==> config.mk <==
export PLATFORM = ihp-sg13g2
export DESIGN_NAME = bin2bcd_seq
export DESIGN_NICKNAME = d
export VERILOG_FILES = /design/src/rtl/bin2bcd_seq.sv
export SDC_FILE = /design/constraint.sdc
export NUM_CORES = 1
export LEC_CHECK = 0
export BUFFER_PORTS_ARGS = -buffer_cell sg13g2_buf_4
export CAP_MARGIN = 20
export CORE_MARGIN = 24
export CORE_UTILIZATION = 57
export CTS_CLUSTER_DIAMETER = 40
export DETAILED_ROUTE_END_ITERATION = 10
export GPL_ROUTABILITY_DRIVEN = 1
export GPL_TIMING_DRIVEN = 0
export HOLD_SLACK_MARGIN = 0.08
export MAX_ROUTING_LAYER = Metal4
export PLACE_DENSITY = 0.92
export SYNTH_ARGS = -nofsm -noshare
export SYNTH_HDL_FRONTEND = slang
export SYNTH_SLANG_ARGS = --single-unit
==> constraint.sdc <==
create_clock -name clk -period 1.34 [get_ports clk]
set_input_delay 0.067 -clock clk [delete_from_list [all_inputs] [get_ports clk]]
set_output_delay 0.067 -clock clk [all_outputs]
set_load 0.05 [all_outputs]
==> src/rtl/bin2bcd_seq.sv <==
// Sequential binary-to-BCD converter (double-dabble, one bit per clock).
// Feeds the seven-segment display driver; bcd holds its value between done pulses.
//
// state | meaning
// ------+--------------------------------------------------------------
// IDLE  | waiting for start; done cycle is also an IDLE cycle
// SHIFT | one add-3/shift iteration per clock, cnt iterations remaining
module bin2bcd_seq #(
  parameter int WIDTH  = 13,
  parameter int DIGITS = 4
) (
  input  logic                  clk,
  input  logic                  rst,
  input  logic                  start,
  input  logic [WIDTH-1:0]      bin,
  output logic                  busy,
  output logic                  done,
  output logic [4*DIGITS-1:0]   bcd
);

  localparam int BW = 4 * DIGITS;
  localparam int CW = $clog2(WIDTH + 1);
  localparam int TW = BW + WIDTH;

  typedef enum logic {
    IDLE  = 1'b0,
    SHIFT = 1'b1
  } state_t;

  state_t          state, state_nxt;
  logic [WIDTH-1:0] sr, sr_nxt;
  logic [BW-1:0]   acc, acc_nxt;
  logic [CW-1:0]   cnt, cnt_nxt;
  logic            busy_nxt, done_nxt;
  logic [BW-1:0]   bcd_nxt;
  logic [BW-1:0]   adj;
  logic [TW-1:0]   shifted;

  // Add 3 to every digit >= 5; a nibble tops out at 4'hC so no carry crosses digits.
  always_comb begin
    adj = acc;
    for (int i = 0; i < DIGITS; i++) begin
      if (acc[4*i +: 4] >= 4'd5) adj[4*i +: 4] = acc[4*i +: 4] + 4'd3;
    end
  end

  assign shifted = {adj, sr} << 1;

  // Next-state and datapath updates; done defaults low so it is a single-cycle pulse.
  always_comb begin
    state_nxt = state;
    sr_nxt    = sr;
    acc_nxt   = acc;
    cnt_nxt   = cnt;
    busy_nxt  = busy;
    done_nxt  = 1'b0;
    bcd_nxt   = bcd;
    case (state)
      IDLE: begin
        if (start) begin
          sr_nxt    = bin;
          acc_nxt   = '0;
          cnt_nxt   = CW'(WIDTH);
          busy_nxt  = 1'b1;
          state_nxt = SHIFT;
        end
      end
      SHIFT: begin
        acc_nxt = shifted[TW-1:WIDTH];
        sr_nxt  = shifted[WIDTH-1:0];
        cnt_nxt = cnt - CW'(1);
        if (cnt == CW'(1)) begin
          bcd_nxt   = shifted[TW-1:WIDTH];
          done_nxt  = 1'b1;
          busy_nxt  = 1'b0;
          state_nxt = IDLE;
        end
      end
      default: begin
        busy_nxt  = 1'b0;
        state_nxt = IDLE;
      end
    endcase
  end

  // State and datapath registers; reset clears everything including the held result.
  always_ff @(posedge clk or posedge rst) begin
    if (rst) begin
      state <= IDLE;
      sr    <= '0;
      acc   <= '0;
      cnt   <= '0;
      busy  <= 1'b0;
      done  <= 1'b0;
      bcd   <= '0;
    end else begin
      state <= state_nxt;
      sr    <= sr_nxt;
      acc   <= acc_nxt;
      cnt   <= cnt_nxt;
      busy  <= busy_nxt;
      done  <= done_nxt;
      bcd   <= bcd_nxt;
    end
  end

endmodule

==> results of run 1 <==
-- flip-flops by register name, indices dropped and copies added (netlist names) --
register / count
state: 1
acc: 16
sr: 13
done: 1
busy: 1
bcd: 16
cnt: 4
-- power breakdown --
part / total (mW) / switching (mW) / internal [mW]
sequential: 3.35 / 0.370 / 2.98
combinational: 1.99 / 1.17 / 0.819
clock: 0.595 / 0.338 / 0.257
-- cells by family after synthesis --
family | count (synthesis) | share of synthesized area
AND/OR/NAND/NOR | 90 | 0.162
AO/OA/AOI/OAI | 81 | 0.170
flip-flops | 52 | 0.576
buffers and inverters | 21 | 0.0427
multiplexers | 8 | 0.0328
XOR/XNOR | 5 | 0.0164
-- cell usage after synthesis --
| library cell | n |
|---|---|
| dfrbpq_1 | 52 |
| o21ai_1 | 49 |
| nand2_1 | 44 |
| a21oi_1 | 25 |
| nor2_1 | 16 |
| nor2b_1 | 12 |
| mux2_1 | 8 |
| buf_1 | 7 |
| inv_1 | 6 |
| a22oi_1 | 5 |
| nor3_1 | 5 |
| xnor2_1 | 5 |
| buf_4 | 4 |
| and2_1 | 3 |
| nand2b_1 | 3 |
| nand3_1 | 3 |
| or2_1 | 3 |
| a21o_1 | 2 |
| inv_2 | 2 |
| buf_2 | 1 |
| buf_8 | 1 |
| nor3_2 | 1 |
-- layout make-up --
cell class              instances  area (um2)
clock inverters                 4        21.8
repair buffers                 68         862
clock buffers                   9         131
fillers                       292        1870
inverters                       8        47.2
flip-flops and latches         52        2550
plain buffers                  13         142
multi-input cells             184        1680
-- layout by cell type, fill, tap and decap left out, drive strengths merged --
cell type,count
a22oi,5
a21oi,25
nor2b,12
xnor2,5
o21ai,49
nand3,3
and2,3
mux2,8
nand2,44
dfrbpq,52
nor2,16
a21o,2
or2,3
dlygate4sd3,15
inv,12
buf,75
nor3,6
nand2b,3
-- worst paths after layout --
check	from	to	slack (ns)	depth (start not counted)
min	start	sr[10]	0.12	4
min reg2reg	sr[1]	sr[2]	0.29	2
max	state	sr[11]	0.09	6
max in group asynchronous	rst	bcd[13]	0.82	4
max reg2reg	state	sr[11]	0.09	6
min in group asynchronous	rst	bcd[15]	0.21	3
-- routing by layer --
layer / up-vias / share of wire
Metal1: 1073 / -
Metal2: 1039 / 0.55
Metal3: 92 / 0.40
Metal4: 0 / 0.059
Metal5: - / 0
-- metrics by stage --
step | power [mW] | setup TNS (ns) | instance area (um2) | hold slack (ns)
detailed placement | 5.25 | 0 | 5040 | 0.255
finish | 5.93 | 0 | 5430 | 0.122
global route | 6.22 | 0 | 5430 | 0.117
CTS | 5.87 | 0 | 5430 | 0.0931
global placement | 5.10 | -11.23 | 4880 | 0.249
floorplan | 4.58 | 0 | 4420 | 0.177
-- repair_timing --
| item | CTS | global route |
|---|---|---|
| hold buffers | 15 | 0 |
| gates resized for setup | 0 | 0 |
| hold endpoints to repair | 13 | 0 |
-- worst max-delay path: cells and delay by family, from the launching register on --
family | cells | cell delay (ns)
AND/OR/NAND/NOR | 1 | 0.13
buffers and inverters | 4 | 0.66
flip-flops | 1 | 0.25
AO/OA/AOI/OAI | 1 | 0.07
==> results.txt, run 1 <==
Using the TritonRoute via totals, the vias-per-cell ratio works out to about 6.5. The post-synthesis average cell area came out at between 15 and 20 um2. Detailed routing placed a total of roughly 550 um of wire on Metal4. The count of buffers added on input and output ports is 32. The final wirelength came out at around 9200 um. Dividing the detail-routed wire length by the instance count gives around 27 um. The slowest stage of the critical path belongs to the cell dfrbpq_1. Including well taps, the total number of placed cells is 310. The total number of H-tree levels came out at 3. By instance count, the cell type seen most on the critical path is buf_1. The post-route non-filler standard cell count is around 340. The number of clock sinks seen by CTS came out at 52. For this block, the via count after detailed routing is 2204. The number of distinct standard cells referenced by the synthesized netlist came out at 22. The via count of the first global-routing pass came out at 2171.

In this design, the stage delay of the slowest critical-path cell is about 0.25 ns. The period utilization is 0.931. The detailed-placement wirelength estimate is about 6400 um.

The static leakage power is ~160 nW. Setup repair after global routing left no endpoint under its margin. TritonCTS built the clock tree. The detailed-routing wirelength on Metal2 came out at around 5000 um. The busiest layer in global routing is Metal2.

The register clock-pin slew on the reported worst setup and hold paths came out at 0.05 ns. Timing would allow up to 801 MHz. The number of setup violations in the final report is 0. The placeable core region came out at approximately 0.0073 mm2. Measured on the finished design, the core utilization comes to 0.744.

The maximum fanout along the worst path came out at 8. In this run the power density over the cells is between 1000 and 1500 mW/mm2. The vertical die dimension came out at between 100 and 150 um.

The peak supply drop came out at about 0.01 V. In the global route stage, Metal4 resource usage came out at 0.00481. At the pin with the least slew margin, the transition time is around 0.25 ns.

The initial antenna violation count came out at 0. The synthesis warning total came out at 1. The number of post-CTS setup repair buffers came out at 0. Summed over all layers, the global routing overflow is 0. The number of antenna diodes in the final layout is 0. The minimum clock period is between 1 and 1.5 ns. The setup slack at placement is about 0.25 ns.

The routed wire length on Metal3 came out at about 3700 um. The critical setup path kind is reg2reg. The global-route wire length before repair is between 10000 and 15000 um.

The number of CTS-inserted buffers came out at 9. The number of register bits inferred by synthesis is 52. The DRC violation total after the first TritonRoute iteration came out at between 100 and 150. The Metal2 demand-to-capacity share in global routing came out at 0.197. The worst slew margin relative to its limit came out at 0.900. The number of primary I/O pins is 34.

The tool flagged a number of max-cap violations equal to 0. For the worst setup path, the data required time is 1.44 ns. The sequential share of the synthesized area is 0.576. The portion of synthesized cell area occupied by the leading cell type came out at 0.576. The number of core rows came out at 22. The post-route DRC violation count came out at 0.

The max-slew violation total from the final report came out at 0. Data arrives at the worst endpoint at approximately 1.4 ns. The worst hold path belongs to the class in2reg. The global routing usage summed across all routing layers is 0.100. The count of antenna-violating nets left after detailed routing came out at 0. The maximum number of pins on one net before global-route repair is 9. The number of iterations in the first detailed-routing pass is 4. The width of the die came out at 136 um. The flow ran to the end, and the final reports show no timing, DRC or antenna violations. After synthesis, the cell types taking the most area are dfrbpq_1 (58%), o21ai_1 (10%), nand2_1 (7.2%).

The tap cell count is 0. In the global route stage, Metal3 resource usage came out at 0.0988. The congestion estimate from routability-driven global placement came to ~0.56. The initial utilization of the core area, before any placement, comes to 0.605. The cell sitting at the root of the clock tree is a buf_4. Setup slack on the critical path of the routed design comes to just over 0.09 ns. The ratio of cells with drive above 1 in the final layout is 0.148. The area added between synthesis and finish is 22.9%.

The number of max-fanout violations in the final report is 0. The insertion delay of the later-clocked pin in the worst-skew pair came out at 0.24 ns. The worst setup path is captured at a flop.

Traced cell by cell, the critical path runs through buf_2 > buf_1 > buf_1 > buf_1 > nand2_1 > o21ai_1. The maximum number of buffers from clock root to sink came out at 2. After synthesis the cells add up to between 0.004 and 0.005 mm2.

The worst setup skew after layout is approximately 0.0069 ns. Synthesis handed over a netlist of between 200 and 300 instances. The cell type with the largest total area after synthesis is dfrbpq_1. The total count of hold-check failures in the final report is 0.

The final net count came out at roughly 350. The die area came out at 0.0185 mm2. STA classifies the critical path startpoint as a flop. The number of nets in the synthesized netlist is between 200 and 300.
Power figures use the tool's default switching activity.
==> run 2: changes to the inputs <==
--- a/config.mk
+++ b/config.mk
@@ -8,14 +8,15 @@
 export BUFFER_PORTS_ARGS = -buffer_cell sg13g2_buf_4
 export CAP_MARGIN = 20
 export CORE_MARGIN = 24
-export CORE_UTILIZATION = 57
+export CORE_UTILIZATION = 56
 export CTS_CLUSTER_DIAMETER = 40
 export DETAILED_ROUTE_END_ITERATION = 10
 export GPL_ROUTABILITY_DRIVEN = 1
 export GPL_TIMING_DRIVEN = 0
 export HOLD_SLACK_MARGIN = 0.08
 export MAX_ROUTING_LAYER = Metal4
-export PLACE_DENSITY = 0.92
+export PLACE_DENSITY = 0.91
+export REMOVE_ABC_BUFFERS = 1
 export SYNTH_ARGS = -nofsm -noshare
 export SYNTH_HDL_FRONTEND = slang
 export SYNTH_SLANG_ARGS = --single-unit
==> results.txt, run 2 (same netlist as run 1, synthesis figures left out) <==
The insertion delay of the later-clocked pin in the worst-skew pair is 0.24 ns (about the same). The run finished with clean final reports. The worst setup path is launched from a flop. The leading cell type in the layout, fill and taps excluded is dfrbpq_1. The final RePlAce weighted congestion is 0.589 (+4.9%). The count of buffers from port buffering came out at 33 (+3.1%).

The post-route DRC violation count was 0 (unchanged). The kind of end point of the critical path is a flop. Clock tree synthesis selected as its root buffer the cell buf_4. The tightest min-delay check is of the in2reg type. The period utilization came out at 0.924 (-0.00768). The vertical die dimension came out at 137 um (+0.58%). The net switching power of the design came out at 1.79 mW (-4.3%). The multi-input logic area is 0.00168 mm2 (unchanged). The number of clock sinks seen by CTS is 52 (unchanged). The top cell types in the final layout, fill and taps aside, are dfrbpq_1 (52), o21ai_1 (49), nand2_1 (44). The max-slew violation total from the final report is 0 (unchanged). The number of max-fanout violations in the final report came to 0 (unchanged). The tap cell count is 0 (unchanged).

The effective utilization at floorplan was 0.599 (-0.00654). The vias per cell came out at 6.15 (-5.7%). Setup repair after global routing left no endpoint under its margin. The aggregate negative setup slack came out at 0 ns (unchanged). The maximum number of buffers from clock root to sink came out at 2 (unchanged).

The design area is 0.00535 mm2 (-1.5%). The number of setup violations in the final report came to 0 (unchanged). The number of primary I/O pins came to 34 (unchanged). The placeable core region came to 0.00738 mm2 (+1.1%). The die area is 0.0187 mm2 (+1.2%). The detailed-placement wirelength estimate is 6080 um (-4.9%). The width of the die came out at 137 um (+0.58%). The DRC violation total after the first TritonRoute iteration came out at 215 (+59%). The via count of the first global-routing pass is 2120 (-2.3%).

The remaining global-route overflow is 0 (unchanged). The wire length per cell came to 25.1 um (-8.0%). The global-route wire length before repair is 13600 um (-6.9%). The worst setup skew after layout came to 0.00640 ns (-0.000550 ns). The number of iterations in the first detailed-routing pass is 4 (unchanged).

The switching power share of the total was 0.309 (-0.00720). The total via count in the routed design is 2054 (-6.8%). The final net count was 348 (-1.1%). The placed cell area is 0.00498 mm2 (-1.2%). The worst path setup slack after routing is 0.102 ns (+0.0103 ns). The maximum number of pins on one net before global-route repair is 9 (unchanged). The area added between synthesis and finish is 21.1%. The setup slack at placement came out at -0.124 ns (-0.370 ns). The ratio of cells with drive above 1 in the final layout is 0.144 (-0.00422). The critical path arrival is 1.36 ns (about the same). The global routing usage summed across all routing layers is 0.0868 (-0.0133).

The endpoint required time on the critical path is 1.46 ns (+0.02 ns). The total power per unit cell area is 1080 mW/mm2 (-0.62%). The static leakage power is 161 nW (-0.25%). The minimum clock period came out at 1.24 ns (-0.0103 ns). The layout filler cell count is 349 (+20%).

The top achievable clock speed was 808 MHz (+0.83%). The cell count after placement came out at 307 (-0.97%). The initial antenna violation count came out at 0 (unchanged). The proportion of power drawn by flip-flops and latches came out at 0.572 (+0.008). The register clock-pin slew on the reported worst setup and hold paths came to 0.05 ns (about the same). The final wirelength came to 8390 um (-9.1%). The number of CTS-inserted buffers came out at 9 (unchanged). The clock share of power was 0.101 (about the same). The total number of H-tree levels was 3 (unchanged). The post-route non-filler standard cell count was 334 (-1.2%). The slew at the pin closest to its max-slew limit is 0.252 ns (+0.000485 ns). The worst hold slack across all endpoints came out at 0.136 ns (+0.0133 ns). The peak supply drop came out at 0.0101 V (+4.2%). The share of total power in combinational logic is 0.327 (-0.008). The total count of hold-check failures in the final report came out at 0 (unchanged).

The total internal power is 4.01 mW (-1.1%). The count of antenna-violating nets left after detailed routing came to 0 (unchanged). The count of maximum capacitance violations is 0 (unchanged). The number of diodes came out at 0 (unchanged).

The number of core rows was 22 (unchanged). The combined flip-flop and latch cell area is 0.00255 mm2 (unchanged). The largest registers in the layout are acc x16, bcd x16, sr x13. TritonCTS built the clock tree. The worst slew margin relative to its limit came out at 0.899 (about the same). The maximum fanout along the worst path came out at 8 (unchanged).

The critical path is of the reg2reg type.
-- run 2: stage by stage --
stage / power [mW] / util
finish: 5.80 / 0.725
global route: 6.12 / 0.725
CTS: 5.81 / 0.724
detailed placement: 5.20 / 0.674
global placement: 5.02 / 0.644
floorplan: 4.51 / -
-- run 2: final cells by class --
type / instances / share of cell area
multi-input cells: 184 / 0.315
flip-flops and latches: 52 / 0.476
clock buffers: 9 / 0.0244
inverters: 8 / 0.00881
repair buffers: 77 / 0.172
clock inverters: 4 / 0.00407
-- run 2: worst max-delay path, cell delays in order, from the launching register on --
cell,delay [ns]
dfrbpq_1,0.18
buf_1,0.12
buf_2,0.15
inv_2,0.07
buf_1,0.20
buf_2,0.18
nor3_1,0.06
o21ai_1,0.11
nand2_1,0.07
-- run 2: final timing paths --
| check | slack (ns) | to | from | cells past startpoint |
|---|---|---|---|---|
| worst min-delay path | 0.14 | acc[4] | start | 3 |
| worst min register to register | 0.29 | bcd[15] | bcd[15] | 2 |
| worst max-delay path | 0.10 | acc[3] | state | 8 |
| min in group asynchronous | 0.34 | bcd[4] | rst | 4 |
| worst max register to register | 0.10 | acc[3] | state | 8 |
| max in group asynchronous | 0.67 | bcd[14] | rst | 5 |
-- run 2: routing by layer --
metal   GRT usage  up-vias  routed length, um
Metal1          -     1066                  -
Metal2      0.161      952               4600
Metal3     0.0965       36               3640
Metal4          0        0                149
Metal5          -        -                  0
-- run 2: power by group through the flow --
stage                     clock [mW]  sequential [mW]  combinational (mW)
final                          0.588             3.32                1.90
after global routing           0.666             3.37                2.08
after CTS                      0.605             3.32                1.88
after detailed placement           0             3.34                1.85
after global placement             0             3.41                1.61
after floorplan                    0             3.65               0.862
-- run 2: what timing repair did --
action	4_1_cts	5_1_grt
setup endpoints to repair	12	15
hold endpoints to repair	13	0
hold buffers	13	0
gates resized for setup	0	3
pin swaps	1	0
setup buffers	1	0
==> run 3: changes to the inputs <==
--- a/config.mk
+++ b/config.mk
@@ -16,6 +16,7 @@
 export HOLD_SLACK_MARGIN = 0.08
 export MAX_ROUTING_LAYER = Metal4
 export PLACE_DENSITY = 0.91
+export RECOVER_POWER = 25
 export REMOVE_ABC_BUFFERS = 1
 export SYNTH_ARGS = -nofsm -noshare
 export SYNTH_HDL_FRONTEND = slang
==> results.txt, run 3 (same netlist as run 1, synthesis figures left out) <==
The minimum clock period came out at 1.24 ns (unchanged). The insertion delay of the later-clocked pin in the worst-skew pair was 0.24 ns (about the same). The number of core rows is 22 (unchanged). The number of primary I/O pins is 34 (unchanged). The top achievable clock speed is 808 MHz (unchanged). The final net count is 348 (unchanged).

The critical path is of the reg2reg type. The worst slew margin relative to its limit is 0.899 (unchanged). The number of clock sinks seen by CTS came out at 52 (unchanged).

The total count of hold-check failures in the final report is 0 (unchanged). The worst hold path belongs to the class in2reg. The vias per cell is 6.14 (about the same). The count of buffers from port buffering was 33 (unchanged). The placed cell area came out at 0.00498 mm2 (unchanged). The worst setup skew after layout is 0.00640 ns (unchanged).

The total via count in the routed design is 2052 (-0.097%). The worst hold slack across all endpoints is 0.136 ns (unchanged). The area added between synthesis and finish is 21.1% (unchanged). The count of maximum capacitance violations was 0 (unchanged). The initial antenna violation count is 0 (unchanged).

The final RePlAce weighted congestion came out at 0.589 (unchanged). The slew at the pin closest to its max-slew limit came out at 0.252 ns (unchanged). The library cell used most frequently in the layout, excluding fill and tap cells, is dfrbpq_1.

The TritonCTS clock tree is built. The share of the core filled with cells in the final layout came to 0.725 (unchanged). The post-route DRC violation count came out at 0 (unchanged). The DRC violation total after the first TritonRoute iteration came to 215 (unchanged). The width of the die was 137 um (unchanged). The count of antenna-violating nets left after detailed routing came out at 0 (unchanged).

The register clock-pin slew on the reported worst setup and hold paths came out at 0.05 ns (about the same). The number of max-fanout violations in the final report came to 0 (unchanged). The placeable core region came out at 0.00738 mm2 (unchanged). The cell count after placement is 307 (unchanged).

The design area came to 0.00535 mm2 (unchanged). The global-route wire length before repair is 13600 um (unchanged). The critical path arrival came to 1.36 ns (about the same). The maximum number of buffers from clock root to sink is 2 (unchanged).

The vertical die dimension came to 137 um (unchanged). The final wirelength is 8390 um (about the same). In the layout the commonest cells are dfrbpq_1 (52), o21ai_1 (49), nand2_1 (44). The detailed-placement wirelength estimate came out at 6080 um (unchanged). The total power per unit cell area is 1080 mW/mm2 (about the same).

The number of CTS-inserted buffers is 9 (unchanged). The number of iterations in the first detailed-routing pass came out at 4 (unchanged). The number of setup violations in the final report is 0 (unchanged). The hold path depth came out at 3 (unchanged).

The static leakage power is 161 nW (about the same). The tap cell count came out at 0 (unchanged). The number of diodes came out at 0 (unchanged). The maximum number of pins on one net before global-route repair was 9 (unchanged). The largest registers in the layout are acc x16, bcd x16, sr x13. The die area is 0.0187 mm2 (unchanged). The max-slew violation total from the final report came out at 0 (unchanged). The ratio of cells with drive above 1 in the final layout came to 0.141 (-0.00299). The global routing usage summed across all routing layers came out at 0.0868 (unchanged). The via count of the first global-routing pass is 2120 (unchanged). The post-route non-filler standard cell count came out at 334 (unchanged).

The setup slack at placement came out at -0.124 ns (unchanged). The aggregate negative setup slack came out at 0 ns (unchanged). The kind of end point of the critical path is a flop. The maximum fanout along the worst path came out at 8 (unchanged).

The run finished with clean final reports. The power consumption is 5.80 mW (about the same). The endpoint required time on the critical path came out at 1.46 ns (about the same). The remaining global-route overflow came out at 0 (unchanged). The effective utilization at floorplan was 0.599 (unchanged). The peak supply drop came out at 0.0101 V (about the same). The period utilization came out at 0.924 (unchanged). The worst path setup slack after routing came out at 0.102 ns (unchanged). The total number of H-tree levels came out at 3 (unchanged). The worst setup path is launched from a flop. The wire length per cell is 25.1 um (about the same). Setup repair after global routing left no endpoint under its margin. In this run the clock root is driven by a buf_4.

The length in cells of the worst reg-to-reg path was 8 (unchanged).
-- run 3: where the power goes --
part           internal, mW  total, mW  switching [mW]
Clock                 0.257      0.588           0.332
Sequential             2.98       3.32           0.343
Combinational         0.775       1.90            1.12
-- run 3: timing repair --
action | 4_1_cts | 5_1_grt
cloned | 0 | 0
setup buffers | 1 | 0
endpoints found under the hold margin | 13 | 0
endpoints found under the setup margin | 12 | 15
resized for setup | 0 | 3
hold buffers | 13 | 0
pin swaps | 1 | 0
-- run 3: worst paths after layout --
check                           startpoint  endpoint  slack [ns]
max in group asynchronous              rst   bcd[14]        0.53
min in group asynchronous              rst    bcd[4]        0.48
worst min-delay path                 start    acc[4]        0.14
worst max-delay path                 state    acc[3]        0.10
worst max register to register       state    acc[3]        0.10
worst min register to register     bcd[15]   bcd[15]        0.29
-- run 3: layout make-up --
class / count / area, um2
Timing Repair Buffer: 77 / 922
Clock inverter: 4 / 21.8
Sequential cell: 52 / 2550
Clock buffer: 9 / 131
Inverter: 8 / 47.2
Fill cell: 349 / 2030
Multi-Input combinational cell: 184 / 1680
-- run 3: routing by layer --
metal / GRT usage / up-vias / wire length (um)
Metal5: - / - / 0
Metal4: 0 / 0 / 149
Metal3: 0.0965 / 36 / 3630
Metal2: 0.161 / 950 / 4610
Metal1: - / 1066 / -
-- run 3: critical path, cell delays in order, from the launching register on --
cell	delay, ns
dfrbpq_1	0.18
buf_1	0.12
buf_2	0.15
inv_2	0.07
buf_1	0.20
buf_2	0.18
nor3_1	0.06
o21ai_1	0.11
nand2_1	0.07
